This design was run with modified .lib files in place of the original ASAP7 PDK's. Gate delays, capacitances and power were changed (see the excerpt below), so these are not the results of the original ASAP7. The PDK's .lef, .gds and wire RC files are unchanged.

[config.mk]
export PLATFORM = asap7
export DESIGN_NAME = shufflev_instr_bus_guard_flat
export DESIGN_NICKNAME = d
export VERILOG_FILES = /design/src/rtl/shufflev_pkg.sv /design/src/rtl/shufflev_instr_bus_if.sv /design/src/rtl/shufflev_resp_watchdog.sv /design/src/rtl/shufflev_instr_bus_guard.sv /design/src/flat_wrapper.sv
export SDC_FILE = /design/constraint.sdc
export NUM_CORES = 1
export LEC_CHECK = 0
export BUFFER_PORTS_ARGS = -buffer_cell BUFx2_ASAP7_75t_R
export CORE_ASPECT_RATIO = 0.75
export CORE_MARGIN = 2.5
export CORE_UTILIZATION = 41
export CORNER = WC
export DETAILED_ROUTE_END_ITERATION = 12
export GPL_TIMING_DRIVEN = 0
export PLACE_DENSITY_LB_ADDON = 0.2
export SLEW_MARGIN = 20
export SYNTH_ARGS = -nofsm -noshare
export SYNTH_HDL_FRONTEND = slang
export SYNTH_HIERARCHICAL = 1
export SYNTH_MINIMUM_KEEP_SIZE = 0
export SYNTH_SLANG_ARGS = --single-unit
export WC_NLDM_LIB_FILES = /design/modified/asap7sc7p5t_AO_RVT_SS_nldm_211120.lib /design/modified/asap7sc7p5t_INVBUF_RVT_SS_nldm_220122.lib /design/modified/asap7sc7p5t_OA_RVT_SS_nldm_211120.lib /design/modified/asap7sc7p5t_SIMPLE_RVT_SS_nldm_211120.lib /design/modified/asap7sc7p5t_SEQ_RVT_SS_nldm_220123.lib
[constraint.sdc]
# times in ps, capacitances in fF
create_clock -name clk_i -period 800 [get_ports clk_i]
set_input_delay 80 -clock clk_i [delete_from_list [all_inputs] [get_ports clk_i]]
set_output_delay 80 -clock clk_i [all_outputs]
set_load 2 [all_outputs]
[src/rtl/shufflev_pkg.sv]
// Shared types and helpers for the shufflev instruction-side bus guard.
package shufflev_pkg;

  typedef enum logic {
    BG_RUN,
    BG_ERR_RESP
  } bus_guard_state_e;

  localparam int BG_TIMEOUT_CNT_W = 8;

  // Unsigned wrap-around makes addresses below the base fail the compare too.
  function automatic logic in_window(input logic [31:0] addr,
                                     input logic [31:0] base,
                                     input logic [31:0] size);
    return (addr - base) < size;
  endfunction

endpackage

[src/rtl/shufflev_instr_bus_if.sv]
// Request/grant + response instruction bus; the fetcher is the master, memory the slave.
interface shufflev_instr_bus_if;
  logic        req;
  logic        gnt;
  logic [31:0] addr;
  logic        rvalid;
  logic [31:0] rdata;
  logic        err;

  modport master (output req, addr, input gnt, rvalid, rdata, err);
  modport slave  (input req, addr, output gnt, rvalid, rdata, err);
endinterface

[src/rtl/shufflev_resp_watchdog.sv]
// Counts idle cycles while responses are owed and fires once the limit is reached.
module shufflev_resp_watchdog #(
  parameter int unsigned TIMEOUT_CYCLES = 64
) (
  input  logic clk_i,
  input  logic rst_i,
  input  logic active_i,
  input  logic rvalid_i,
  output logic fire_o
);

  localparam int WD_W = $clog2(TIMEOUT_CYCLES);

  logic [WD_W-1:0] wd_q, wd_d;

  // NOTE: defaults are assigned first so every path drives every output; no latch.
  always_comb begin
    fire_o = active_i && !rvalid_i && (wd_q == WD_W'(TIMEOUT_CYCLES - 1));
    wd_d   = wd_q + WD_W'(1);
    if (!active_i || rvalid_i || fire_o) wd_d = '0;
  end

  // NOTE: sequential state uses <= so all flops sample pre-edge values.
  always_ff @(posedge clk_i or posedge rst_i) begin
    if (rst_i) wd_q <= '0;
    else       wd_q <= wd_d;
  end

endmodule

[src/rtl/shufflev_instr_bus_guard.sv]
// Instruction bus guard: caps in-flight fetches, rejects out-of-window addresses in order,
// and converts lost memory responses into error responses.
module shufflev_instr_bus_guard
  import shufflev_pkg::*;
#(
  parameter int unsigned MAX_OUTSTANDING = 2,
  parameter int unsigned TIMEOUT_CYCLES  = 64,
  parameter logic [31:0] ADDR_BASE       = 32'h0010_0000,
  parameter logic [31:0] ADDR_SIZE       = 32'h0001_0000
) (
  input  logic                        clk_i,
  input  logic                        rst_i,
  shufflev_instr_bus_if.slave         host,
  shufflev_instr_bus_if.master        mem,
  output logic [BG_TIMEOUT_CNT_W-1:0] timeout_cnt_o,
  output logic                        busy_o
);

  localparam int CW = $clog2(MAX_OUTSTANDING + 1);

  bus_guard_state_e            state_q, state_d;
  logic [CW-1:0]               out_q, out_d;
  logic [CW-1:0]               drop_q, drop_d;
  logic [BG_TIMEOUT_CNT_W-1:0] tmo_q, tmo_d;

  logic          legal, credit, fire, fwd, inc, dec, err_state;
  logic          mem_req, host_gnt;
  logic [CW:0]   in_flight;

  assign legal     = in_window(host.addr, ADDR_BASE, ADDR_SIZE);
  assign in_flight = {1'b0, out_q} + {1'b0, drop_q};
  assign credit    = in_flight < (CW + 1)'(MAX_OUTSTANDING);
  assign err_state = (state_q == BG_ERR_RESP);

  shufflev_resp_watchdog #(.TIMEOUT_CYCLES(TIMEOUT_CYCLES)) u_watchdog (
    .clk_i    (clk_i),
    .rst_i    (rst_i),
    .active_i (out_q != '0),
    .rvalid_i (mem.rvalid),
    .fire_o   (fire)
  );

  // An illegal fetch is only granted once every real response has drained,
  // so its error response cannot overtake older data.
  always_comb begin
    state_d  = state_q;
    mem_req  = 1'b0;
    host_gnt = 1'b0;
    unique case (state_q)
      BG_RUN: begin
        if (legal) begin
          mem_req  = host.req && credit;
          host_gnt = mem_req && mem.gnt;
        end else begin
          host_gnt = host.req && (out_q == '0);
          if (host_gnt) state_d = BG_ERR_RESP;
        end
      end
      BG_ERR_RESP: state_d = BG_RUN;
      default:     state_d = BG_RUN;
    endcase
  end

  always_comb begin
    fwd   = mem.rvalid && (drop_q == '0);
    inc   = mem_req && mem.gnt;
    dec   = fwd || fire;
    out_d = out_q + CW'(inc) - CW'(dec);

    drop_d = drop_q;
    if (fire)                              drop_d = drop_q + CW'(1);
    else if (mem.rvalid && drop_q != '0)   drop_d = drop_q - CW'(1);

    tmo_d = tmo_q;
    if (fire && tmo_q != '1) tmo_d = tmo_q + BG_TIMEOUT_CNT_W'(1);
  end

  always_ff @(posedge clk_i or posedge rst_i) begin
    if (rst_i) begin
      state_q <= BG_RUN;
      out_q   <= '0;
      drop_q  <= '0;
      tmo_q   <= '0;
    end else begin
      state_q <= state_d;
      out_q   <= out_d;
      drop_q  <= drop_d;
      tmo_q   <= tmo_d;
    end
  end

  assign mem.req      = mem_req;
  assign mem.addr     = host.addr;
  assign host.gnt     = host_gnt;
  assign host.rvalid  = fwd || fire || err_state;
  assign host.rdata   = fwd ? mem.rdata : 32'h0;
  assign host.err     = fwd ? mem.err : (fire || err_state);
  assign timeout_cnt_o = tmo_q;
  assign busy_o       = (out_q != '0) || (drop_q != '0) || (state_q != BG_RUN);

  a_single_rsp: assert property (@(posedge clk_i) disable iff (rst_i)
    $onehot0({fwd, fire, err_state}));
  a_in_flight: assert property (@(posedge clk_i) disable iff (rst_i)
    in_flight <= (CW + 1)'(MAX_OUTSTANDING));
  a_no_underflow: assert property (@(posedge clk_i) disable iff (rst_i)
    dec |-> (out_q != '0));

endmodule

[src/flat_wrapper.sv]
// flat-port wrapper written by rule: the top's interface ports become plain ports
module shufflev_instr_bus_guard_flat import shufflev_pkg::*;
#(
  parameter int unsigned MAX_OUTSTANDING = 2,
  parameter int unsigned TIMEOUT_CYCLES  = 64,
  parameter logic [31:0] ADDR_BASE       = 32'h0010_0000,
  parameter logic [31:0] ADDR_SIZE       = 32'h0001_0000
)
  (clk_i, rst_i, timeout_cnt_o, busy_o, host_req, host_addr, host_gnt, host_rvalid, host_rdata, host_err, mem_req, mem_addr, mem_gnt, mem_rvalid, mem_rdata, mem_err);
  shufflev_instr_bus_if host_i ();
  shufflev_instr_bus_if mem_i ();
  input  logic clk_i;
  input  logic rst_i;
  output logic [BG_TIMEOUT_CNT_W-1:0] timeout_cnt_o;
  output logic busy_o;
  input wire logic [$bits(host_i.req)-1:0] host_req;
  input wire logic [$bits(host_i.addr)-1:0] host_addr;
  output wire logic [$bits(host_i.gnt)-1:0] host_gnt;
  output wire logic [$bits(host_i.rvalid)-1:0] host_rvalid;
  output wire logic [$bits(host_i.rdata)-1:0] host_rdata;
  output wire logic [$bits(host_i.err)-1:0] host_err;
  output wire logic [$bits(mem_i.req)-1:0] mem_req;
  output wire logic [$bits(mem_i.addr)-1:0] mem_addr;
  input wire logic [$bits(mem_i.gnt)-1:0] mem_gnt;
  input wire logic [$bits(mem_i.rvalid)-1:0] mem_rvalid;
  input wire logic [$bits(mem_i.rdata)-1:0] mem_rdata;
  input wire logic [$bits(mem_i.err)-1:0] mem_err;
  assign host_i.req = host_req;
  assign host_i.addr = host_addr;
  assign host_gnt = host_i.gnt;
  assign host_rvalid = host_i.rvalid;
  assign host_rdata = host_i.rdata;
  assign host_err = host_i.err;
  assign mem_req = mem_i.req;
  assign mem_addr = mem_i.addr;
  assign mem_i.gnt = mem_gnt;
  assign mem_i.rvalid = mem_rvalid;
  assign mem_i.rdata = mem_rdata;
  assign mem_i.err = mem_err;
  shufflev_instr_bus_guard #(.MAX_OUTSTANDING(MAX_OUTSTANDING), .TIMEOUT_CYCLES(TIMEOUT_CYCLES), .ADDR_BASE(ADDR_BASE), .ADDR_SIZE(ADDR_SIZE)) u_core (.clk_i(clk_i), .rst_i(rst_i), .host(host_i), .mem(mem_i), .timeout_cnt_o(timeout_cnt_o), .busy_o(busy_o));
endmodule
[asap7_excerpts/config.mk]
# Excerpt of asap7/config.mk
# The design's config.mk overrides what is set with ?=.
export DONT_USE_CELLS          = *x1p*_ASAP7* *xp*_ASAP7*
export DONT_USE_CELLS          += SDF* ICG*
export MIN_ROUTING_LAYER       ?= M2
export MIN_CLK_ROUTING_LAYER   ?= M4
export MAX_ROUTING_LAYER       ?= M7
[asap7_excerpts/tech.lef]
# Excerpt of asap7/lef/asap7_tech_1x_201209.lef
LAYER M1
  TYPE ROUTING ;
  DIRECTION VERTICAL ;
  PITCH 0.036 ;
  WIDTH 0.018 ;
END M1
LAYER M2
  TYPE ROUTING ;
  DIRECTION HORIZONTAL ;
  WIDTH 0.018 ;
  PITCH 0.045 0.036 ;
END M2
LAYER M3
  TYPE ROUTING ;
  DIRECTION VERTICAL ;
  PITCH 0.036 ;
  WIDTH 0.018 ;
END M3
LAYER M4
  TYPE ROUTING ;
  DIRECTION HORIZONTAL ;
  PITCH 0.048 ;
  WIDTH 0.024 ;
END M4
LAYER M5
  TYPE ROUTING ;
  DIRECTION VERTICAL ;
  PITCH 0.048 ;
  WIDTH 0.024 ;
END M5
LAYER M6
  TYPE ROUTING ;
  DIRECTION HORIZONTAL ;
  PITCH 0.064 ;
  WIDTH 0.032 ;
END M6
LAYER M7
  TYPE ROUTING ;
  DIRECTION VERTICAL ;
  PITCH 0.064 ;
  WIDTH 0.032 ;
  TYPE ROUTING ;
  DIRECTION VERTICAL ;
END M7
# Excerpt of asap7/lef/asap7sc7p5t_28_R_1x_220121a.lef
SITE asap7sc7p5t
  CLASS CORE ;
  SIZE 0.054 BY 0.270 ;
END asap7sc7p5t
[asap7_excerpts/setRC.tcl]
# Excerpt of asap7/setRC.tcl
# Resistance in kohm and capacitance in fF, per um of wire. Final timing uses extracted values instead.
set_layer_rc -layer M2 -resistance 4.62311E-02 -capacitance 1.84542E-01
set_layer_rc -layer M3 -resistance 3.63251E-02 -capacitance 1.53955E-01
set_layer_rc -layer M4 -resistance 2.03083E-02 -capacitance 1.89434E-01
set_layer_rc -layer M5 -resistance 1.93005E-02 -capacitance 1.71593E-01
set_layer_rc -layer M6 -resistance 1.18619E-02 -capacitance 1.76146E-01
set_layer_rc -layer M7 -resistance 1.25311E-02 -capacitance 1.47030E-01
set_wire_rc -signal -resistance 3.23151E-02 -capacitance 1.73323E-01
set_wire_rc -clock -resistance 5.13971E-02 -capacitance 1.44549E-01
[asap7_excerpts/modified/cells.lib]
/* modified .lib (not the original values) */
/* An excerpt, not the whole library; the values are the modified ones that the flow read. Cells:
   for some kinds of gate, the type with the most total area after synthesis of run 1. It also
   covers part of the worst setup path after layout of run 1. Some of that path's arcs have their
   delay table, with only the index points near the path's slews and loads. Where several tables fit
   an arc's edges, the slowest sets its delay; tables that set no delay on this path are left out.
   Further tables are examples, with their first few index points only. All files have the units and
   conditions of the first. Other cells, attributes and tables are omitted. */
/* /design/modified/asap7sc7p5t_AO_RVT_SS_nldm_211120.lib (modified) */
library (asap7sc7p5t_AO_RVT_SS_nldm_211120) {
  delay_model : table_lookup;
  capacitive_load_unit (1,ff);
  leakage_power_unit : "1pW";
  time_unit : "1ps";
  voltage_unit : "1V";
  input_threshold_pct_fall : 50;
  input_threshold_pct_rise : 50;
  nom_voltage : 0.63;
  output_threshold_pct_fall : 50;
  output_threshold_pct_rise : 50;
  slew_lower_threshold_pct_fall : 10;
  slew_lower_threshold_pct_rise : 10;
  slew_upper_threshold_pct_fall : 90;
  slew_upper_threshold_pct_rise : 90;
  lu_table_template (delay_template_7x7_x1) {
    variable_1 : input_net_transition;
    variable_2 : total_output_net_capacitance;
  }
  cell (AO21x1_ASAP7_75t_R) {
    area : 0.08748;
    leakage_power () {
      value : 1946.6;
    }
    pin (Y) {
      direction : output;
      function : "(A1 * A2) + (B)";
    }
    pin (A1) {
      direction : input;
      capacitance : 0.514506;
      rise_capacitance : 0.514506;
      fall_capacitance : 0.50706;
    }
    pin (A2) {
      direction : input;
      capacitance : 0.528252;
      rise_capacitance : 0.528014;
      fall_capacitance : 0.528252;
    }
    pin (B) {
      direction : input;
      capacitance : 0.529141;
      rise_capacitance : 0.525341;
      fall_capacitance : 0.529141;
    }
  }
  cell (AOI22x1_ASAP7_75t_R) {
    area : 0.1458;
    pin (Y) {
      direction : output;
      function : "(!A1 * !B1) + (!A1 * !B2) + (!A2 * !B1) + (!A2 * !B2)";
      timing () {
        related_pin : "B1";
        timing_sense : negative_unate;
        timing_type : combinational;
        when : "(!A1 * A2 * B2)";
        cell_rise (delay_template_7x7_x1) {
          index_1 ("20, 40, 80");
          index_2 ("0.72, 1.44, 2.88");
          values ( \
            "27.2334, 32.9512, 44.2267", \
            "33.0106, 39.1954, 50.5357", \
            "40.8318, 48.3389, 61.9253" \
          );
        }
      }
    }
    pin (A1) {
      direction : input;
      capacitance : 0.987656;
      rise_capacitance : 0.987656;
      fall_capacitance : 0.974567;
    }
    pin (A2) {
      direction : input;
      capacitance : 1.12209;
      rise_capacitance : 1.12209;
      fall_capacitance : 1.12164;
    }
    pin (B1) {
      direction : input;
      capacitance : 0.901128;
      rise_capacitance : 0.901128;
      fall_capacitance : 0.89825;
    }
    pin (B2) {
      direction : input;
      capacitance : 1.03835;
      rise_capacitance : 1.02874;
      fall_capacitance : 1.03835;
    }
  }
}
/* /design/modified/asap7sc7p5t_INVBUF_RVT_SS_nldm_220122.lib (modified) */
library (asap7sc7p5t_INVBUF_RVT_SS_nldm_211120) {
  lu_table_template (delay_template_7x7_x1) {
    variable_1 : input_net_transition;
    variable_2 : total_output_net_capacitance;
  }
  power_lut_template (power_template_7x7_x1) {
    variable_1 : input_transition_time;
    variable_2 : total_output_net_capacitance;
  }
  cell (BUFx12f_ASAP7_75t_R) {
    area : 0.26244;
    pin (Y) {
      direction : output;
      function : "A";
      timing () {
        related_pin : "A";
        timing_sense : positive_unate;
        timing_type : combinational;
        cell_rise (delay_template_7x7_x1) {
          index_1 ("20, 40");
          index_2 ("5.76, 11.52, 23.04");
          values ( \
            "22.2251, 25.5121, 31.3587", \
            "27.678, 30.9954, 36.8053" \
          );
        }
      }
    }
    pin (A) {
      direction : input;
      capacitance : 2.3281;
      rise_capacitance : 2.3281;
      fall_capacitance : 2.32706;
    }
  }
  cell (BUFx2_ASAP7_75t_R) {
    area : 0.0729;
    leakage_power () {
      value : 1489.86;
    }
    pin (Y) {
      direction : output;
      function : "A";
      internal_power () {
        related_pin : "A";
        rise_power (power_template_7x7_x1) {
          index_1 ("5, 10, 20");
          index_2 ("1.44, 2.88");
          values ( \
            "0.198554, 0.207598", \
            "0.195809, 0.20455", \
            "0.18977, 0.197177" \
          );
        }
      }
    }
    pin (A) {
      direction : input;
      capacitance : 0.541955;
      rise_capacitance : 0.541955;
      fall_capacitance : 0.541821;
    }
  }
  cell (INVx1_ASAP7_75t_R) {
    area : 0.04374;
    leakage_power () {
      value : 898.091;
    }
    pin (Y) {
      direction : output;
      function : "!A";
    }
    pin (A) {
      direction : input;
      capacitance : 0.578766;
      rise_capacitance : 0.578766;
      fall_capacitance : 0.578112;
    }
  }
  cell (INVx2_ASAP7_75t_R) {
    area : 0.05832;
    pin (Y) {
      direction : output;
      function : "!A";
      timing () {
        related_pin : "A";
        timing_sense : negative_unate;
        timing_type : combinational;
        cell_rise (delay_template_7x7_x1) {
          index_1 ("20, 40");
          index_2 ("1.44, 2.88");
          values ( \
            "12.4098, 16.6743", \
            "16.4293, 22.3969" \
          );
        }
      }
    }
    pin (A) {
      direction : input;
      capacitance : 1.10936;
      rise_capacitance : 1.10936;
      fall_capacitance : 1.10765;
    }
  }
  cell (INVx5_ASAP7_75t_R) {
    area : 0.10206;
    pin (Y) {
      direction : output;
      function : "!A";
      timing () {
        related_pin : "A";
        timing_sense : negative_unate;
        timing_type : combinational;
        cell_fall (delay_template_7x7_x1) {
          index_1 ("5, 10, 20");
          index_2 ("2.88, 5.76");
          values ( \
            "6.08061, 8.58622", \
            "7.69245, 10.2126", \
            "10.2466, 13.3076" \
          );
        }
      }
    }
    pin (A) {
      direction : input;
      capacitance : 2.69779;
      rise_capacitance : 2.69779;
      fall_capacitance : 2.69494;
    }
  }
}
/* /design/modified/asap7sc7p5t_OA_RVT_SS_nldm_211120.lib (modified) */
library (asap7sc7p5t_OA_RVT_SS_nldm_211120) {
  lu_table_template (delay_template_7x7_x1) {
    variable_1 : input_net_transition;
    variable_2 : total_output_net_capacitance;
  }
  cell (OAI21x1_ASAP7_75t_R) {
    area : 0.11664;
    leakage_power () {
      value : 1603.74;
    }
    pin (Y) {
      direction : output;
      function : "(!A1 * !A2) + (!B)";
      timing () {
        related_pin : "A1";
        timing_sense : negative_unate;
        timing_type : combinational;
        cell_rise (delay_template_7x7_x1) {
          index_1 ("5, 10, 20");
          index_2 ("0.72, 1.44");
          values ( \
            "22.0637, 28.8909", \
            "24.1234, 30.9183", \
            "28.5407, 35.3526" \
          );
        }
      }
    }
    pin (A1) {
      direction : input;
      capacitance : 1.22361;
      rise_capacitance : 1.22361;
      fall_capacitance : 1.21199;
    }
    pin (A2) {
      direction : input;
      capacitance : 1.0405;
      rise_capacitance : 1.0405;
      fall_capacitance : 1.03827;
    }
    pin (B) {
      direction : input;
      capacitance : 1.3894;
      rise_capacitance : 1.3883;
      fall_capacitance : 1.3894;
    }
  }
}
/* /design/modified/asap7sc7p5t_SIMPLE_RVT_SS_nldm_211120.lib (modified) */
library (asap7sc7p5t_SIMPLE_RVT_SS_nldm_211120) {
  lu_table_template (delay_template_7x7_x1) {
    variable_1 : input_net_transition;
    variable_2 : total_output_net_capacitance;
  }
  power_lut_template (power_template_7x7_x1) {
    variable_1 : input_transition_time;
    variable_2 : total_output_net_capacitance;
  }
  cell (AND2x2_ASAP7_75t_R) {
    area : 0.08748;
    leakage_power () {
      value : 1693.85;
    }
    pin (Y) {
      direction : output;
      function : "(A * B)";
      timing () {
        related_pin : "A";
        timing_sense : positive_unate;
        timing_type : combinational;
        cell_rise (delay_template_7x7_x1) {
          index_1 ("5, 10, 20");
          index_2 ("1.44, 2.88");
          values ( \
            "32.5813, 39.1143", \
            "34.2232, 40.7529", \
            "37.2394, 43.7488" \
          );
        }
      }
      internal_power () {
        related_pin : "B";
        rise_power (power_template_7x7_x1) {
          index_1 ("5, 10");
          index_2 ("1.44, 2.88, 5.76");
          values ( \
            "0.184668, 0.192714, 0.19986", \
            "0.18241, 0.189923, 0.197264" \
          );
        }
      }
    }
    pin (A) {
      direction : input;
      capacitance : 0.416171;
      rise_capacitance : 0.416171;
      fall_capacitance : 0.406553;
    }
    pin (B) {
      direction : input;
      capacitance : 0.456061;
      rise_capacitance : 0.455596;
      fall_capacitance : 0.456061;
    }
  }
  cell (NAND2x1_ASAP7_75t_R) {
    area : 0.08748;
    leakage_power () {
      value : 1060.7;
    }
    pin (Y) {
      direction : output;
      function : "(!A) + (!B)";
      timing () {
        related_pin : "A";
        timing_sense : negative_unate;
        timing_type : combinational;
        cell_rise (delay_template_7x7_x1) {
          index_1 ("5, 10, 20");
          index_2 ("0.72, 1.44, 2.88");
          values ( \
            "16.4549, 21.6725, 31.8878", \
            "18.2623, 23.5247, 33.7825", \
            "22.1512, 27.3817, 37.6398" \
          );
        }
      }
    }
    pin (A) {
      direction : input;
      capacitance : 0.804662;
      rise_capacitance : 0.804662;
      fall_capacitance : 0.776405;
    }
    pin (B) {
      direction : input;
      capacitance : 0.804266;
      rise_capacitance : 0.804186;
      fall_capacitance : 0.804266;
    }
  }
  cell (NOR2x1_ASAP7_75t_R) {
    area : 0.08748;
    leakage_power () {
      value : 1406.63;
    }
    pin (Y) {
      direction : output;
      function : "(!A * !B)";
      timing () {
        related_pin : "A";
        timing_sense : negative_unate;
        timing_type : combinational;
        cell_rise (delay_template_7x7_x1) {
          index_1 ("5, 10, 20");
          index_2 ("0.72, 1.44");
          values ( \
            "17.152, 22.8716", \
            "19.1595, 24.9215", \
            "22.6347, 28.4398" \
          );
        }
      }
    }
    pin (A) {
      direction : input;
      capacitance : 0.893195;
      rise_capacitance : 0.867437;
      fall_capacitance : 0.893195;
    }
    pin (B) {
      direction : input;
      capacitance : 0.907871;
      rise_capacitance : 0.907871;
      fall_capacitance : 0.906234;
    }
  }
  cell (OR4x1_ASAP7_75t_R) {
    area : 0.10206;
    leakage_power () {
      value : 1105.26;
    }
    pin (Y) {
      direction : output;
      function : "(A) + (B) + (C) + (D)";
    }
    pin (A) {
      direction : input;
      capacitance : 0.44319;
      rise_capacitance : 0.44319;
      fall_capacitance : 0.440936;
    }
    pin (B) {
      direction : input;
      capacitance : 0.407904;
      rise_capacitance : 0.402785;
      fall_capacitance : 0.407904;
    }
    pin (C) {
      direction : input;
      capacitance : 0.404682;
      rise_capacitance : 0.398358;
      fall_capacitance : 0.404682;
    }
    pin (D) {
      direction : input;
      capacitance : 0.419957;
      rise_capacitance : 0.412233;
      fall_capacitance : 0.419957;
    }
  }
  cell (OR5x1_ASAP7_75t_R) {
    area : 0.11664;
    pin (Y) {
      direction : output;
      function : "(A) + (B) + (C) + (D) + (E)";
      timing () {
        related_pin : "D";
        timing_sense : positive_unate;
        timing_type : combinational;
        cell_fall (delay_template_7x7_x1) {
          index_1 ("40, 80");
          index_2 ("0.72, 1.44");
          values ( \
            "94.8914, 103.741", \
            "101.98, 110.837" \
          );
        }
      }
    }
    pin (A) {
      direction : input;
      capacitance : 0.386446;
      rise_capacitance : 0.386446;
      fall_capacitance : 0.384781;
    }
    pin (B) {
      direction : input;
      capacitance : 0.347791;
      rise_capacitance : 0.342802;
      fall_capacitance : 0.347791;
    }
    pin (C) {
      direction : input;
      capacitance : 0.346555;
      rise_capacitance : 0.340061;
      fall_capacitance : 0.346555;
    }
    pin (D) {
      direction : input;
      capacitance : 0.347579;
      rise_capacitance : 0.33993;
      fall_capacitance : 0.347579;
    }
    pin (E) {
      direction : input;
      capacitance : 0.377336;
      rise_capacitance : 0.368895;
      fall_capacitance : 0.377336;
    }
  }
  cell (TIEHIx1_ASAP7_75t_R) {
    area : 0.04374;
    leakage_power () {
      value : 1.16238;
    }
    pin (H) {
      direction : output;
      function : "1";
    }
  }
  cell (XOR2x2_ASAP7_75t_R) {
    area : 0.16038;
    leakage_power () {
      value : 5167.7;
    }
    pin (Y) {
      direction : output;
      function : "(A * !B) + (!A * B)";
      timing () {
        related_pin : "A";
        timing_sense : positive_unate;
        timing_type : combinational;
        when : "!B";
        cell_rise (delay_template_7x7_x1) {
          index_1 ("5, 10");
          index_2 ("1.44, 2.88");
          values ( \
            "32.7206, 38.7684", \
            "34.1634, 40.1983" \
          );
        }
      }
    }
    pin (A) {
      direction : input;
      capacitance : 0.779475;
      rise_capacitance : 0.720826;
      fall_capacitance : 0.779475;
    }
    pin (B) {
      direction : input;
      capacitance : 0.829064;
      rise_capacitance : 0.829064;
      fall_capacitance : 0.8217;
    }
  }
}
/* /design/modified/asap7sc7p5t_SEQ_RVT_SS_nldm_220123.lib (modified) */
library (asap7sc7p5t_SEQ_RVT_SS_nldm_220123) {
  lu_table_template (delay_template_7x7) {
    variable_1 : input_net_transition;
    variable_2 : total_output_net_capacitance;
  }
  power_lut_template (passive_power_template_7x1) {
    variable_1 : input_transition_time;
  }
  cell (DFFASRHQNx1_ASAP7_75t_R) {
    area : 0.37908;
    leakage_power () {
      value : 4444.87;
    }
    pin (QN) {
      direction : output;
      function : "IQN";
      timing () {
        related_pin : "CLK";
        timing_sense : non_unate;
        timing_type : rising_edge;
        cell_fall (delay_template_7x7) {
          index_1 ("20, 40");
          index_2 ("1.44, 2.88, 5.76, 11.52");
          values ( \
            "106.657, 122.565, 145.575, 182.179", \
            "114.39, 130.309, 153.303, 189.946" \
          );
        }
      }
    }
    pin (CLK) {
      direction : input;
      capacitance : 0.425302;
      rise_capacitance : 0.425302;
      fall_capacitance : 0.424728;
      internal_power () {
        when : "(!D * !RESETN * !SETN * !QN)";
        rise_power (passive_power_template_7x1) {
          index_1 ("5, 10, 20");
          values ( \
            "0.225004, 0.223338, 0.220698" \
          );
        }
      }
    }
    pin (D) {
      direction : input;
      capacitance : 0.517255;
      rise_capacitance : 0.517255;
      fall_capacitance : 0.511259;
    }
    pin (RESETN) {
      direction : input;
      capacitance : 0.689944;
      rise_capacitance : 0.689944;
      fall_capacitance : 0.687045;
    }
    pin (SETN) {
      direction : input;
      capacitance : 1.00588;
      rise_capacitance : 1.00588;
      fall_capacitance : 1.00538;
    }
    ff (IQN,IQNN) {
      clear : "!SETN";
      clocked_on : "CLK";
      next_state : "!D";
      preset : "!RESETN";
    }
  }
}
The following results are with the modified .lib, not the original.
### Word-level counts from Yosys, hierarchy flattened

Index checks and enable logic that the tools add are counted.

| storage, ports and cells | value |
|---|---|
| word-level logic and storage cells | 53 |
| bits of input ports | 70 |
| flip-flop bits (word level) | 19 |

| operators by class | value |
|---|---|
| add/sub/neg operators | 8 |
| $lt $le $gt $ge | 2 |
| reductions and logical operators | 23 |
| eq/ne operators | 2 |
| multiplexer cells | 12 |
| bitwise logic cells | 1 |

Operators by type and width:

| cell | number |
|---|---|
| $lt A32 B17 Y1 const B | 1 |
| $mux W32 | 1 |
| $sub A32 B21 Y32 const B | 1 |
| $logic_and A1 B1 Y1 | 9 |
| $add A8 B1 Y8 const B | 1 |
| $ne A8 B8 Y1 const B | 1 |
| $logic_or A1 B1 Y1 | 7 |
| $mux W1 | 7 |
| $add A6 B1 Y6 const B | 1 |
| $eq A6 B6 Y1 const B | 1 |
| $mux W6 | 1 |
| $reduce_bool A2 Y1 | 3 |
| $logic_not A2 Y1 | 2 |
| $mux W2 | 2 |
| $add A2 B2 Y3 | 1 |
| $lt A3 B2 Y1 const B | 1 |
| $add A2 B1 Y2 | 1 |
| $add A2 B1 Y2 const B | 1 |
| $logic_not A1 Y1 | 2 |
| $pmux W1 S2 | 1 |
| $sub A2 B1 Y2 | 1 |
| $sub A2 B1 Y2 const B | 1 |
| $not A1 Y1 | 1 |

### Logic depth before layout (Yosys ltp)

Gate-level depths: netlist of run 1.

| logic depth | value |
|---|---|
| depth in word-level cells | 8 |
| gate-level depth with buffers | 10 |
| depth with buffers taken out | 8 |

### Modules after synthesis

The synthesis of run 1 kept the hierarchy.

Modules (own cells, without submodules):

| module | cells an instance | times used | seq. area each (um^2) | area an instance (um^2) |
|---|---|---|---|---|
| shufflev_instr_bus_guard | 161 | 1 | 4.928 | 18.006 |
| shufflev_resp_watchdog | 27 | 1 | 2.274 | 4.155 |

### Worst setup path before layout of run 1

OpenSTA, ideal clock, no wires.

| timing | value |
|---|---|
| kind | reg2reg |
| start point | reg u_core.u_watchdog.wd_q[0] |
| end point | reg u_core.tmo_q[6], in the netlist u_core/timeout_cnt_o[6] |
| clock period less this slack | 639.1 ps |
| buffers on the path | 1 |
| required time | 752.7 ps |
| slack | 160.9 ps |
| data arrival time | 591.8 ps |
| stages on the path, launching flop included | 9 |
| cell sequence | DFFASRHQNx1 > OR5x1 > OR4x1 > INVx2 > BUFx12f > INVx5 > OR4x1 > OR5x1 > AOI22x1 |

| between the ends | value |
|---|---|
| longest elaborated chain between the ends | 3 |

RTL lines:

| item | RTL line | source |
|---|---|---|
| start, declared | shufflev_resp_watchdog.sv:14 | `logic [WD_W-1:0] wd_q, wd_d;` |
| start signal, assigned | shufflev_resp_watchdog.sv:26 | `else wd_q <= wd_d;` |
| $eq A6 B6 Y1 | shufflev_resp_watchdog.sv:18 | `fire_o = active_i && !rvalid_i && (wd_q == WD_W'(TIMEOUT_CYCLES - 1));` |
| $logic_and A1 B1 Y1 | shufflev_resp_watchdog.sv:18 |  |
| named net u_core.fire | shufflev_instr_bus_guard.sv:26 | `logic legal, credit, fire, fwd, inc, dec, err_state;` |
| $logic_and A1 B1 Y1 | shufflev_instr_bus_guard.sv:75 | `if (fire && tmo_q != '1) tmo_d = tmo_q + BG_TIMEOUT_CNT_W'(1);` |
| end signal, assigned | shufflev_instr_bus_guard.sv:88 | `tmo_q <= tmo_d;` |
| end, declared | shufflev_instr_bus_guard.sv:24 | `logic [BG_TIMEOUT_CNT_W-1:0] tmo_q, tmo_d;` |

The timed path passes the listed nets, and every way through them passes these cells.
A chain may end at the register's enable or synchronous reset.

### Final worst setup path of run 1

Same ends and word-level chain as after synthesis.

### The excerpt's cells in the synthesized netlist of run 1

Cells by type:

| library cell | number | area (um^2) |
|---|---|---|
| DFFASRHQNx1 | 19 | 7.203 |
| AND2x2 | 37 | 3.237 |
| BUFx2 | 39 | 2.843 |
| INVx1 | 19 | 0.831 |
| NOR2x1 | 9 | 0.787 |
| OR4x1 | 7 | 0.714 |
| NAND2x1 | 6 | 0.525 |
| XOR2x2 | 3 | 0.481 |
| OAI21x1 | 4 | 0.467 |
| AO21x1 | 4 | 0.350 |
| BUFx12f | 1 | 0.262 |
| OR5x1 | 2 | 0.233 |
| AOI22x1 | 1 | 0.146 |
| INVx5 | 1 | 0.102 |
| TIEHIx1 | 2 | 0.087 |
| INVx2 | 1 | 0.058 |
| types not in the excerpt (15) | 33 | 3.835 |
| all cells | 188 | 22.162 |

### Worst setup path after layout of run 1, arc by arc

With extracted wires. A load is pins plus wire; the timer also models wire resistance, so a delay can differ from the table's value at that load.

| start of the path | value |
|---|---|
| kind | reg2reg |
| clock arrival at the launching flip-flop | 54.1 ps |

Arcs:

| library cell | arc | edge in and out | wire delay to the input (ps) | slew at the input (ps) | load (fF) | cell delay (ps) | arrival at the output (ps) |
|---|---|---|---|---|---|---|---|
| DFFASRHQNx1 | CLK to QN | rise to fall | 0.0 | 37.2 | 4.26 | 140.1 | 194.2 |
| OR5x1 | B to Y | fall to fall | 0.3 | 84.9 | 2.26 | 114.8 | 309.2 |
| OR4x1 | D to Y | fall to fall | 0.2 | 55.0 | 1.20 | 86.4 | 395.9 |
| INVx2 | A to Y | fall to rise | 0.1 | 34.5 | 2.40 | 18.9 | 414.8 |
| BUFx12f | A to Y | rise to rise | 0.2 | 22.6 | 8.88 | 24.6 | 439.6 |
| INVx5 | A to Y | rise to fall | 0.3 | 15.3 | 2.69 | 8.8 | 448.6 |
| OR4x1 | D to Y | fall to fall | 0.1 | 8.4 | 4.10 | 101.2 | 550.0 |
| OR5x1 | D to Y | fall to fall | 0.4 | 73.7 | 0.96 | 103.8 | 654.1 |
| AOI22x1 | B1 to Y | fall to rise | 0.1 | 36.3 | 0.67 | 31.5 | 685.7 |

| at the end point | value |
|---|---|
| data arrival time | 685.8 ps |
| required time | 817.1 ps |
| slack | 131.3 ps |

The following results are with the modified .lib, not the original.
==> results of run 1 <==
## layout by cell type (no fill, tap or decap)
master | netlist | final
NAND3x1 | 2 | 2
OR5x1 | 2 | 2
AND3x1 | 6 | 6
XNOR2x2 | 2 | 2
OA211x2 | 1 | 1
INVx1 | 19 | 19
BUFx12f | 1 | 1
AND5x1 | 3 | 3
NOR2x1 | 9 | 9
AND2x2 | 37 | 37
INVx2 | 1 | 1
BUFx2 | 39 | 173
AO21x1 | 4 | 4
AOI22x1 | 1 | 1
TIEHIx1 | 2 | 19
AND3x2 | 2 | 2
OR3x1 | 5 | 5
OR3x2 | 1 | 1
XOR2x2 | 3 | 3
OR2x2 | 2 | 2
XNOR2x1 | 2 | 2
INVx5 | 1 | 1
AOI21x1 | 1 | 1
AND4x1 | 1 | 1
OR4x1 | 7 | 7
NAND2x1 | 6 | 6
OAI21x1 | 4 | 4
OA21x2 | 3 | 3
AO31x2 | 1 | 1
DFFASRHQNx1 | 19 | 19
AO222x2 | 1 | 1
## routing by layer
layer	vias up	wire (um)	track usage
M1	849	-	-
M2	987	216	0.09592
M3	198	289	0.1039
M4	96	139	0.04977
M5	0	178	0.06199
M6	0	0	0
M7	-	0	0
## synth_stat cells, types with 2 or more instances
master / number
XOR2x2: 3
OAI21x1: 4
AND2x2: 37
AND5x1: 3
XNOR2x1: 2
DFFASRHQNx1: 19
OR4x1: 7
TIEHIx1: 2
NOR2x1: 9
OR3x1: 5
AND3x2: 2
OR5x1: 2
NAND3x1: 2
AO21x1: 4
OA21x2: 3
INVx1: 19
BUFx2: 39
XNOR2x2: 2
OR2x2: 2
NAND2x1: 6
AND3x1: 6
## kinds of logic (layout without fill, tap and decap cells)
kind of cell | Yosys count | after routing
compound gates | 16 | 16
buf+inv | 61 | 195
flops | 19 | 19
other cells | 2 | 19
xor+xnor | 7 | 7
simple gates | 83 | 83
## area by class of cell
cell class	count	area [um2]	share of cell area
well taps	44	1.283	0.03778
repair buffers	130	9.477	0.2791
inverters	21	0.9914	0.02920
flip-flops and latches	19	7.203	0.2121
multi-input cells	106	10.77	0.3173
tie cells	19	0.8311	0.02447
clock buffers	4	0.2916	0.008587
plain buffers	40	3.106	0.09146
## metrics by stage
step	hold slack (ps)	setup WS [ps]	utilization	total power (uW)
final	22.57	131.3	0.6786	78.92
after global routing	19.86	115.0	0.6786	82.12
after CTS	21.23	130.0	0.6786	79.69
after detailed placement	91.05	136.1	0.6728	68.08
after global placement	91.45	142.5	0.6728	67.81
after floorplan	63.01	160.9	-	51.55
## power breakdown
group          switching, uW  total, uW  internal, uW
clock network           6.04       11.8          5.76
logic                   15.1       41.7          26.3
registers               4.11       25.4          21.2
## flip-flops by register name, indices dropped and copies added (netlist names)
register                count
u_core/drop_q               2
u_core/err_state            1
u_core/out_q                2
u_core/timeout_cnt_o        8
u_core/u_watchdog/wd_q      6
## worst min-delay path by stage
stage          start                   endpoint  slack [ps]  cells after the start
6_report       rst_i  u_core/u_watchdog/wd_q[3]          23                      2
5_1_grt        rst_i  u_core/u_watchdog/wd_q[3]          20                      2
2_1_floorplan  rst_i  u_core/u_watchdog/wd_q[0]          63                      1
3_3_place_gp   rst_i  u_core/u_watchdog/wd_q[4]          91                      2
4_1_cts        rst_i  u_core/u_watchdog/wd_q[3]          21                      2
3_5_place_dp   rst_i  u_core/u_watchdog/wd_q[5]          91                      2
==> impl_metrics.xml, run 1 <==
<?xml version="1.0" encoding="UTF-8"?>
<metrics>
  <group name="routing">
    <metric name="totalWireLength" unit="um">823</metric>
    <metric name="dr.first_iter.drc_count" unit="">74</metric>
    <metric name="drcViolationCount" unit="">0</metric>
    <metric name="routed_wire_length_per_instance" unit="um">2.149</metric>
    <metric name="drt.antenna.violating_nets" unit="">0</metric>
    <metric name="vias" unit="">2130</metric>
    <metric name="detail_route.first_pass.iterations" unit="">3</metric>
    <metric name="vias_per_cell" unit="">5.561</metric>
  </group>
  <group name="clock_tree">
    <metric name="clkTransAtPathRegs" unit="ps">37</metric>
    <metric name="tritoncts.num_buffers" unit="">3</metric>
    <metric name="clkLatencyLatePin" unit="ps">55</metric>
    <metric name="cts_num_sinks" unit="">19</metric>
    <metric name="maximum_number_of_buffers_from_clock_root_to_sink" unit="">2</metric>
    <metric name="cts_tree" unit="">done</metric>
    <metric name="number_of_buffers_inserted_by_post_cts_setup_repair" unit="">0</metric>
    <metric name="htree_num_levels" unit="">1</metric>
    <metric name="cts.hold.buffers_added" unit="">0</metric>
    <metric name="cts.root.buffer_cell" unit="">BUFx2</metric>
    <metric name="cts_resized" unit="">0</metric>
  </group>
  <group name="setup_path">
    <metric name="r2r_start" unit="">u_core/u_watchdog/wd_q[0]</metric>
    <metric name="worst-path-stages" unit="">8</metric>
    <metric name="timing.reg2reg.worst_path_depth" unit="">8</metric>
    <metric name="crit_required" unit="ps">817</metric>
    <metric name="crit_path_cell_trace" unit="">OR5x1 &gt; OR4x1 &gt; INVx2 &gt; BUFx12f &gt; INVx5 &gt; OR4x1 &gt; OR5x1 &gt; AOI22x1</metric>
    <metric name="worst_path_largest_cell_delay" unit="ps">140</metric>
    <metric name="crit_start" unit="">u_core/u_watchdog/wd_q[0]</metric>
    <metric name="critical_path.n_buffers_inverters" unit="">3</metric>
    <metric name="worst_setup_path_endpoint" unit="">u_core/timeout_cnt_o[6]</metric>
    <metric name="crit_path_end_kind" unit="">flop</metric>
    <metric name="cell_type_of_the_slowest_stage_on_the_worst_timing_path" unit="">DFFASRHQNx1</metric>
    <metric name="critical-path-top-delay-family" unit="">simple AND/OR/NAND/NOR gates</metric>
    <metric name="r2r-end" unit="">u_core/timeout_cnt_o[6]</metric>
    <metric name="cp_max_fo" unit="">9</metric>
    <metric name="reg2reg_setup_slack" unit="ps">131</metric>
    <metric name="worstSetupPathType" unit="">flop to flop</metric>
    <metric name="critical_path_arrival" unit="ps">686</metric>
    <metric name="critical_path.startpoint_type" unit="">flop</metric>
  </group>
  <group name="die">
    <metric name="start_util" unit="">0.4429</metric>
    <metric name="core_area" unit="um2">50.04</metric>
    <metric name="io-pin-count" unit="">147</metric>
    <metric name="dieHeight" unit="um">11.37</metric>
    <metric name="die_width" unit="um">13.49</metric>
    <metric name="design.die.area" unit="um2">153.3</metric>
    <metric name="rows" unit="">22</metric>
  </group>
  <group name="sta">
    <metric name="drv_slew" unit="">0</metric>
    <metric name="count_of_final_setup_violators" unit="">0</metric>
    <metric name="tns" unit="ps">0</metric>
    <metric name="worst-slew-pin-transition" unit="ps">144.8</metric>
    <metric name="max_freq" unit="MHz">1495</metric>
    <metric name="count_of_endpoints_failing_hold_in_the_final_timing_report" unit="">0</metric>
    <metric name="grt_setup_unrepaired" unit="">no</metric>
    <metric name="relSlewSlack" unit="">0.5476</metric>
    <metric name="final_worst_path_cycle_share" unit="">0.8359</metric>
    <metric name="min_period" unit="ps">668.7</metric>
    <metric name="clock-skew-final" unit="ps">5.138</metric>
  </group>
  <group name="cells_and_area">
    <metric name="drive_above_1_share" unit="">0.6755</metric>
    <metric name="layout.cell_area.non_filler" unit="um2">33.96</metric>
    <metric name="ant_cells" unit="">0</metric>
    <metric name="n_fill_cell" unit="">317</metric>
    <metric name="final_cells" unit="">383</metric>
    <metric name="syn2layout_area_growth" unit="%">53.22</metric>
    <metric name="layout.nets" unit="">410</metric>
  </group>
  <group name="worst_hold_path">
    <metric name="hold_path.class" unit="">input pin to async pin</metric>
  </group>
  <group name="synth">
    <metric name="synthesis.instances" unit="">188</metric>
    <metric name="synthDominantAreaCellType" unit="">DFFASRHQNx1</metric>
    <metric name="yosysTopAreaCellShare" unit="">0.3250</metric>
    <metric name="synth_comb_area_leader" unit="">simple AND/OR/NAND/NOR gates</metric>
    <metric name="post_synth_and_or_nand_nor_area_fraction" unit="">0.3480</metric>
    <metric name="synth.ff_latch_count" unit="">19</metric>
    <metric name="synthesis.yosys.warnings" unit="">34</metric>
    <metric name="synth-seq-area-share" unit="">0.3250</metric>
    <metric name="synthesis.area_per_instance" unit="um2">0.1179</metric>
    <metric name="ys_top_cells_by_area" unit="">DFFASRHQNx1, AND2x2, BUFx2</metric>
    <metric name="synth_adder_area_share" unit="">0</metric>
    <metric name="synth-async-reset-ratio" unit="">1.000</metric>
    <metric name="synth_compound_area_frac" unit="">0.08618</metric>
    <metric name="ys_dominant_reg_cell" unit="">DFFASRHQNx1</metric>
    <metric name="netlist_area" unit="um2">22.16</metric>
    <metric name="synth_xor_xnor_area_share" unit="">0.05197</metric>
    <metric name="post_synth_num_cell_types" unit="">31</metric>
  </group>
  <group name="job">
    <metric name="max_cap_violations" unit="">0</metric>
  </group>
  <group name="power_and_ir_drop">
    <metric name="leakagePower" unit="uW">0.3537</metric>
    <metric name="power_density_cells" unit="nW/um2">2324</metric>
    <metric name="worst_vdd_rail_ir_drop" unit="uV">990.0</metric>
  </group>
  <group name="global_routing">
    <metric name="grt_start_max_net_pins" unit="">14</metric>
    <metric name="grt_first_pass_wirelength" unit="mm">1.162</metric>
    <metric name="first_global_vias" unit="">2017</metric>
    <metric name="gr-total-overflow" unit="">0</metric>
    <metric name="global_route.usage.total" unit="">0.06175</metric>
  </group>
  <group name="placement">
    <metric name="place_inst" unit="">379</metric>
    <metric name="portBuffers" unit="">130</metric>
    <metric name="post_dp_cell_area" unit="um2">33.67</metric>
    <metric name="gpl.final_weighted_congestion" unit="">0.5419</metric>
    <metric name="dp.final_hpwl" unit="um">770.7</metric>
  </group>
  <group name="run_status">
    <metric name="run_status" unit="">complete, no violations</metric>
  </group>
</metrics>
No activity file was read; power rests on OpenSTA's default activity.
==> inputs of run 2 (changes only) <==
==> constraint.sdc (replaced) <==
# times in ps, capacitances in fF
create_clock -name clk_i -period 655 [get_ports clk_i]
set_input_delay 65.5 -clock clk_i [delete_from_list [all_inputs] [get_ports clk_i]]
set_output_delay 65.5 -clock clk_i [all_outputs]
set_load 2 [all_outputs]
The following results are with the modified .lib, not the original.
==> impl_metrics.xml, run 2 (synthesized netlist as in run 1, its figures left out) <==
<?xml version="1.0" encoding="UTF-8"?>
<metrics>
  <group name="clock_tree">
    <metric name="maximum_number_of_buffers_from_clock_root_to_sink" unit="">2</metric>
    <metric name="clkTransAtPathRegs" unit="ps">37</metric>
    <metric name="cts_tree" unit="">done</metric>
    <metric name="htree_num_levels" unit="">1</metric>
    <metric name="clkLatencyLatePin" unit="ps">55</metric>
    <metric name="tritoncts.num_buffers" unit="">3</metric>
    <metric name="cts_num_sinks" unit="">19</metric>
    <metric name="cts.root.buffer_cell" unit="">BUFx2</metric>
  </group>
  <group name="cells_and_area">
    <metric name="mostFrequentLayoutCells" unit="">BUFx2, AND2x2, INVx1, DFFASRHQNx1, TIEHIx1</metric>
    <metric name="syn2layout_area_growth" unit="%">55.85</metric>
    <metric name="layout.nets" unit="">418</metric>
    <metric name="final_cells" unit="">391</metric>
    <metric name="layout.cells.most_common" unit="">BUFx2</metric>
    <metric name="largest_register_ff_count" unit="">8</metric>
    <metric name="n_fill_cell" unit="">318</metric>
    <metric name="drive_above_1_share" unit="">0.6830</metric>
    <metric name="ant_cells" unit="">0</metric>
    <metric name="layout.cell_area.non_filler" unit="um2">34.54</metric>
  </group>
  <group name="routing">
    <metric name="detail_route.first_pass.iterations" unit="">2</metric>
    <metric name="dr.first_iter.drc_count" unit="">68</metric>
    <metric name="vias" unit="">2163</metric>
    <metric name="totalWireLength" unit="um">833</metric>
    <metric name="routed_wire_length_per_instance" unit="um">2.130</metric>
    <metric name="drcViolationCount" unit="">0</metric>
    <metric name="drt.antenna.violating_nets" unit="">0</metric>
    <metric name="vias_per_cell" unit="">5.532</metric>
  </group>
  <group name="setup_path">
    <metric name="crit_path_end_kind" unit="">flop</metric>
    <metric name="worstSetupPathType" unit="">flop to flop</metric>
    <metric name="worst_path_largest_cell_delay" unit="ps">115</metric>
    <metric name="critical_path.startpoint_type" unit="">flop</metric>
    <metric name="crit_required" unit="ps">672</metric>
    <metric name="crit_path_cell_trace" unit="">OR5x1 &gt; OR4x1 &gt; INVx2 &gt; BUFx12f &gt; INVx5 &gt; OR4x1 &gt; OR5x1 &gt; AOI22x1</metric>
    <metric name="critical_path.n_buffers_inverters" unit="">3</metric>
    <metric name="critical-path-top-delay-family" unit="">simple AND/OR/NAND/NOR gates</metric>
    <metric name="cp_max_fo" unit="">9</metric>
    <metric name="critical_path_arrival" unit="ps">650</metric>
    <metric name="cell_type_of_the_slowest_stage_on_the_worst_timing_path" unit="">DFFASRHQNx1</metric>
  </group>
  <group name="die">
    <metric name="core_area" unit="um2">50.04</metric>
    <metric name="design.die.area" unit="um2">153.3</metric>
    <metric name="start_util" unit="">0.4429</metric>
    <metric name="die_width" unit="um">13.49</metric>
    <metric name="rows" unit="">22</metric>
    <metric name="io-pin-count" unit="">147</metric>
    <metric name="dieHeight" unit="um">11.37</metric>
  </group>
  <group name="placement">
    <metric name="place_inst" unit="">379</metric>
    <metric name="portBuffers" unit="">130</metric>
    <metric name="dp.final_hpwl" unit="um">770.7</metric>
    <metric name="gpl.final_weighted_congestion" unit="">0.5419</metric>
    <metric name="post_dp_cell_area" unit="um2">33.67</metric>
    <metric name="dp_worst_setup_slack" unit="ps">-8.873</metric>
  </group>
  <group name="global_routing">
    <metric name="gr-usage-m4" unit="">0.04977</metric>
    <metric name="gr-total-overflow" unit="">0</metric>
    <metric name="globalRoutem2Util" unit="">0.09592</metric>
    <metric name="gr-max-usage-layer" unit="">M3</metric>
    <metric name="first_global_vias" unit="">2035</metric>
    <metric name="gr-usage-m3" unit="">0.1059</metric>
    <metric name="grt_first_pass_wirelength" unit="mm">1.169</metric>
    <metric name="grt_start_max_net_pins" unit="">14</metric>
    <metric name="global_route.usage.total" unit="">0.06221</metric>
  </group>
  <group name="sta">
    <metric name="min_period" unit="ps">633.0</metric>
    <metric name="final.setup.worst_slack" unit="ps">22.01</metric>
    <metric name="max_freq" unit="MHz">1580</metric>
    <metric name="count_of_endpoints_failing_hold_in_the_final_timing_report" unit="">0</metric>
    <metric name="hold_slack" unit="ps">9.337</metric>
    <metric name="final_worst_path_cycle_share" unit="">0.9664</metric>
    <metric name="drv_slew" unit="">0</metric>
    <metric name="grt_setup_unrepaired" unit="">no</metric>
    <metric name="count_of_final_setup_violators" unit="">0</metric>
    <metric name="worst-slew-pin-transition" unit="ps">144.9</metric>
    <metric name="relSlewSlack" unit="">0.5472</metric>
    <metric name="tns" unit="ps">0</metric>
    <metric name="clock-skew-final" unit="ps">5.347</metric>
  </group>
  <group name="worst_hold_path">
    <metric name="hold_path.class" unit="">input pin to async pin</metric>
  </group>
  <group name="power_and_ir_drop">
    <metric name="power_density_cells" unit="nW/um2">2865</metric>
    <metric name="leakagePower" unit="uW">0.3623</metric>
    <metric name="worst_vdd_rail_ir_drop" unit="uV">1230</metric>
  </group>
  <group name="run_status">
    <metric name="run_status" unit="">complete, no violations</metric>
  </group>
  <group name="job">
    <metric name="max_cap_violations" unit="">0</metric>
  </group>
</metrics>
## run 2: changes by cell type in the layout (fill, tap and decap cells not counted), sizes merged
cell	change
BUF	+8
## run 2: final cells by class
cell class	instances	area, um2	area share
Inverter	21	0.9914	0.02870
Buffer	40	3.106	0.08991
Sequential cell	19	7.203	0.2085
Multi-Input combinational cell	106	10.77	0.3119
Clock buffer	4	0.2916	0.008442
Timing Repair Buffer	138	10.06	0.2913
Tap cell	44	1.283	0.03715
Tie cell	19	0.8311	0.02406
## run 2: timing repair
| item | 4_1_cts | 5_1_grt |
|---|---|---|
| gates resized for setup | 0 | 0 |
| setup buffers | 3 | 5 |
| setup endpoints to repair | 1 | 1 |
| pin swaps | 0 | 1 |
| hold buffers | 0 | 0 |
## run 2: worst paths after layout
path | to | slack [ps] | from | depth (start not counted)
worst max-delay path | u_core/timeout_cnt_o[6] | 22 | u_core/u_watchdog/wd_q[3] | 8
worst max register to register | u_core/timeout_cnt_o[6] | 22 | u_core/u_watchdog/wd_q[3] | 8
min in group clk_i | u_core/u_watchdog/wd_q[1] | 52 | mem_rvalid | 3
worst min-delay path | u_core/u_watchdog/wd_q[5] | 9 | rst_i | 2
max in group asynchronous | u_core/timeout_cnt_o[1] | 588 | rst_i | 2
worst min register to register | u_core/timeout_cnt_o[6] | 108 | u_core/timeout_cnt_o[7] | 1
## run 2: layer usage
metal,vias up,wire length [um]
M3,198,296
M4,96,136
M6,0,0
M1,865,-
M2,1004,222
M7,-,0
M5,0,177
## run 2: power breakdown
| part | total (uW) | internal (uW) | switching (uW) | leakage, uW |
|---|---|---|---|---|
| Sequential | 28.6 | 25.9 | 2.61 | 0.0462 |
| Clock | 14.4 | 7.03 | 7.32 | 0.00298 |
| Combinational | 56.0 | 34.2 | 21.5 | 0.313 |
## run 2: per-stage QoR
step | power (uW) | utilization
after global routing | 102.9 | 0.6903
after detailed placement | 83.07 | 0.6728
after global placement | 82.75 | 0.6728
final | 98.96 | 0.6903
after CTS | 98.89 | 0.6830
after floorplan | 62.91 | -
==> inputs of run 3 (changes only) <==
--- a/config.mk
+++ b/config.mk
@@ -11,7 +11,7 @@
 export CORE_UTILIZATION = 41
 export CORNER = WC
 export DETAILED_ROUTE_END_ITERATION = 12
-export GPL_TIMING_DRIVEN = 0
+export GPL_TIMING_DRIVEN = 1
 export PLACE_DENSITY_LB_ADDON = 0.2
 export SLEW_MARGIN = 20
 export SYNTH_ARGS = -nofsm -noshare
The following results are with the modified .lib, not the original.
==> impl_metrics.xml, run 3 (synthesized netlist as in run 1, its figures left out) <==
<?xml version="1.0" encoding="UTF-8"?>
<metrics>
  <group name="clock_tree">
    <metric name="clkTransAtPathRegs" unit="ps">40</metric>
    <metric name="clkLatencyLatePin" unit="ps">55</metric>
    <metric name="cts_num_sinks" unit="">19</metric>
    <metric name="cts.root.buffer_cell" unit="">BUFx2</metric>
    <metric name="cts_resized" unit="">0</metric>
    <metric name="cts_tree" unit="">done</metric>
    <metric name="htree_num_levels" unit="">1</metric>
    <metric name="maximum_number_of_buffers_from_clock_root_to_sink" unit="">2</metric>
    <metric name="cts.hold.buffers_added" unit="">0</metric>
    <metric name="number_of_buffers_inserted_by_post_cts_setup_repair" unit="">0</metric>
    <metric name="tritoncts.num_buffers" unit="">3</metric>
  </group>
  <group name="placement">
    <metric name="gpl.final_weighted_congestion" unit="">0.5550</metric>
    <metric name="place_inst" unit="">330</metric>
    <metric name="dp.final_hpwl" unit="um">650.7</metric>
    <metric name="post_dp_cell_area" unit="um2">29.90</metric>
    <metric name="portBuffers" unit="">114</metric>
  </group>
  <group name="routing">
    <metric name="drt.antenna.violating_nets" unit="">0</metric>
    <metric name="routed-wl-m4" unit="um">111</metric>
    <metric name="dr.first_iter.drc_count" unit="">26</metric>
    <metric name="wl_m2" unit="um">202</metric>
    <metric name="drcViolationCount" unit="">0</metric>
    <metric name="vias" unit="">1917</metric>
    <metric name="routed_wire_length_per_instance" unit="um">2.138</metric>
    <metric name="vias_per_cell" unit="">5.740</metric>
    <metric name="wl_m3" unit="um">264</metric>
    <metric name="totalWireLength" unit="um">714</metric>
    <metric name="detail_route.first_pass.iterations" unit="">2</metric>
  </group>
  <group name="die">
    <metric name="design.die.area" unit="um2">153.3</metric>
    <metric name="die_width" unit="um">13.49</metric>
    <metric name="io-pin-count" unit="">147</metric>
    <metric name="dieHeight" unit="um">11.37</metric>
    <metric name="rows" unit="">22</metric>
    <metric name="start_util" unit="">0.4429</metric>
    <metric name="core_area" unit="um2">50.04</metric>
  </group>
  <group name="setup_path">
    <metric name="critical_path_arrival" unit="ps">561</metric>
    <metric name="crit_path_cell_trace" unit="">OR5x1 &gt; OR4x1 &gt; INVx2 &gt; BUFx2 &gt; OR3x1 &gt; OA21x2 &gt; BUFx2</metric>
    <metric name="worstSetupPathType" unit="">flop to output pin</metric>
    <metric name="crit_top_cell" unit="">BUFx2</metric>
    <metric name="crit_path_end_kind" unit="">output pin</metric>
    <metric name="cell_type_of_the_slowest_stage_on_the_worst_timing_path" unit="">DFFASRHQNx1</metric>
    <metric name="critical_path.n_buffers_inverters" unit="">3</metric>
    <metric name="cp_max_fo" unit="">8</metric>
    <metric name="critical_path.startpoint_type" unit="">flop</metric>
    <metric name="crit_required" unit="ps">590</metric>
    <metric name="worst_path_largest_cell_delay" unit="ps">118</metric>
    <metric name="critical-path-top-delay-family" unit="">simple AND/OR/NAND/NOR gates</metric>
  </group>
  <group name="sta">
    <metric name="worst-slew-pin-transition" unit="ps">153.0</metric>
    <metric name="relSlewSlack" unit="">0.5218</metric>
    <metric name="hold_slack" unit="ps">5.702</metric>
    <metric name="drv_slew" unit="">0</metric>
    <metric name="clock-skew-final" unit="ps">4.766</metric>
    <metric name="count_of_endpoints_failing_hold_in_the_final_timing_report" unit="">0</metric>
    <metric name="tns" unit="ps">0</metric>
    <metric name="min_period" unit="ps">626.5</metric>
    <metric name="grt_setup_unrepaired" unit="">no</metric>
    <metric name="count_of_final_setup_violators" unit="">0</metric>
    <metric name="max_freq" unit="MHz">1596</metric>
    <metric name="final_worst_path_cycle_share" unit="">0.9565</metric>
  </group>
  <group name="cells_and_area">
    <metric name="syn2layout_area_growth" unit="%">36.25</metric>
    <metric name="ant_cells" unit="">0</metric>
    <metric name="final_cells" unit="">334</metric>
    <metric name="n_fill_cell" unit="">331</metric>
    <metric name="largest_register_ff_count" unit="">8</metric>
    <metric name="mostFrequentLayoutCells" unit="">BUFx2, AND2x2, INVx1, DFFASRHQNx1, TIEHIx1</metric>
    <metric name="drive_above_1_share" unit="">0.6207</metric>
    <metric name="layout.nets" unit="">361</metric>
    <metric name="layout.cells.most_common" unit="">BUFx2</metric>
    <metric name="layout.cell_area.non_filler" unit="um2">30.20</metric>
  </group>
  <group name="power_and_ir_drop">
    <metric name="leakagePower" unit="uW">0.3087</metric>
    <metric name="worst_vdd_rail_ir_drop" unit="uV">1282</metric>
    <metric name="power_density_cells" unit="nW/um2">3072</metric>
  </group>
  <group name="run_status">
    <metric name="run_status" unit="">complete, no violations</metric>
  </group>
  <group name="global_routing">
    <metric name="first_global_vias" unit="">1798</metric>
    <metric name="gr-total-overflow" unit="">0</metric>
    <metric name="grt_start_max_net_pins" unit="">23</metric>
    <metric name="grt_first_pass_wirelength" unit="mm">1.015</metric>
    <metric name="global_route.usage.total" unit="">0.05318</metric>
  </group>
  <group name="worst_hold_path">
    <metric name="hold_path.class" unit="">input pin to async pin</metric>
  </group>
  <group name="job">
    <metric name="max_cap_violations" unit="">0</metric>
  </group>
</metrics>
==> run 3: cell count changes in the layout (fill, tap and decap cells not counted), sizes merged <==
| cell | before | now |
|---|---|---|
| BUF | 182 | 125 |
==> run 3: final timing paths <==
kind	start	end	slack, ps	cells after the start
hold / removal	rst_i	u_core/u_watchdog/wd_q[0]	6	2
max in group asynchronous	rst_i	u_core/err_state	586	2
setup reg to reg	u_core/u_watchdog/wd_q[3]	u_core/timeout_cnt_o[5]	59	8
hold reg to reg	u_core/timeout_cnt_o[7]	u_core/timeout_cnt_o[6]	108	1
min in group clk_i	mem_rvalid	u_core/u_watchdog/wd_q[1]	49	3
setup / recovery	u_core/u_watchdog/wd_q[3]	host_err	28	7
==> run 3: worst reg2reg max path, stage delays in order, from the launching register on <==
cell and delay (ps):
DFFASRHQNx1 118, OR5x1 112, OR4x1 86, INVx2 22
INVx5 11, OR4x1 76, BUFx2 38, OR4x1 81
XNOR2x1 21
==> run 3: layout make-up <==
class | count | area [um2] | area share
repair buffers | 121 | 8.821 | 0.2921
well taps | 44 | 1.283 | 0.04249
flip-flops and latches | 19 | 7.203 | 0.2385
multi-input cells | 106 | 10.77 | 0.3568
tie cells | 19 | 0.8311 | 0.02752
clock buffers | 4 | 0.2916 | 0.009657
inverters | 21 | 0.9914 | 0.03283
==> run 3: stage by stage <==
stage	setup slack (ps)	power, uW	util
2_1_floorplan	15.88	62.91	-
3_3_place_gp	65.91	78.85	0.5976
3_5_place_dp	63.14	78.92	0.5976
4_1_cts	24.93	93.49	0.6034
5_1_grt	9.654	96.60	0.6034
6_report	28.47	92.75	0.6034
==> run 3: layer usage <==
layer / track usage / share of wire / vias to the layer above
M1: - / - / 752
M2: 0.09091 / 0.28 / 901
M3: 0.09093 / 0.37 / 154
M4: 0.04095 / 0.16 / 104
M5: 0.04214 / 0.19 / 6
M6: 0.002008 / 0.0028 / 0
M7: 0 / 0 / -
==> run 3: power by group <==
group,total (uW),switching (uW),internal (uW)
Clock,14.8,7.75,7.04
Sequential,28.5,2.51,25.9
Combinational,49.5,19.8,29.4
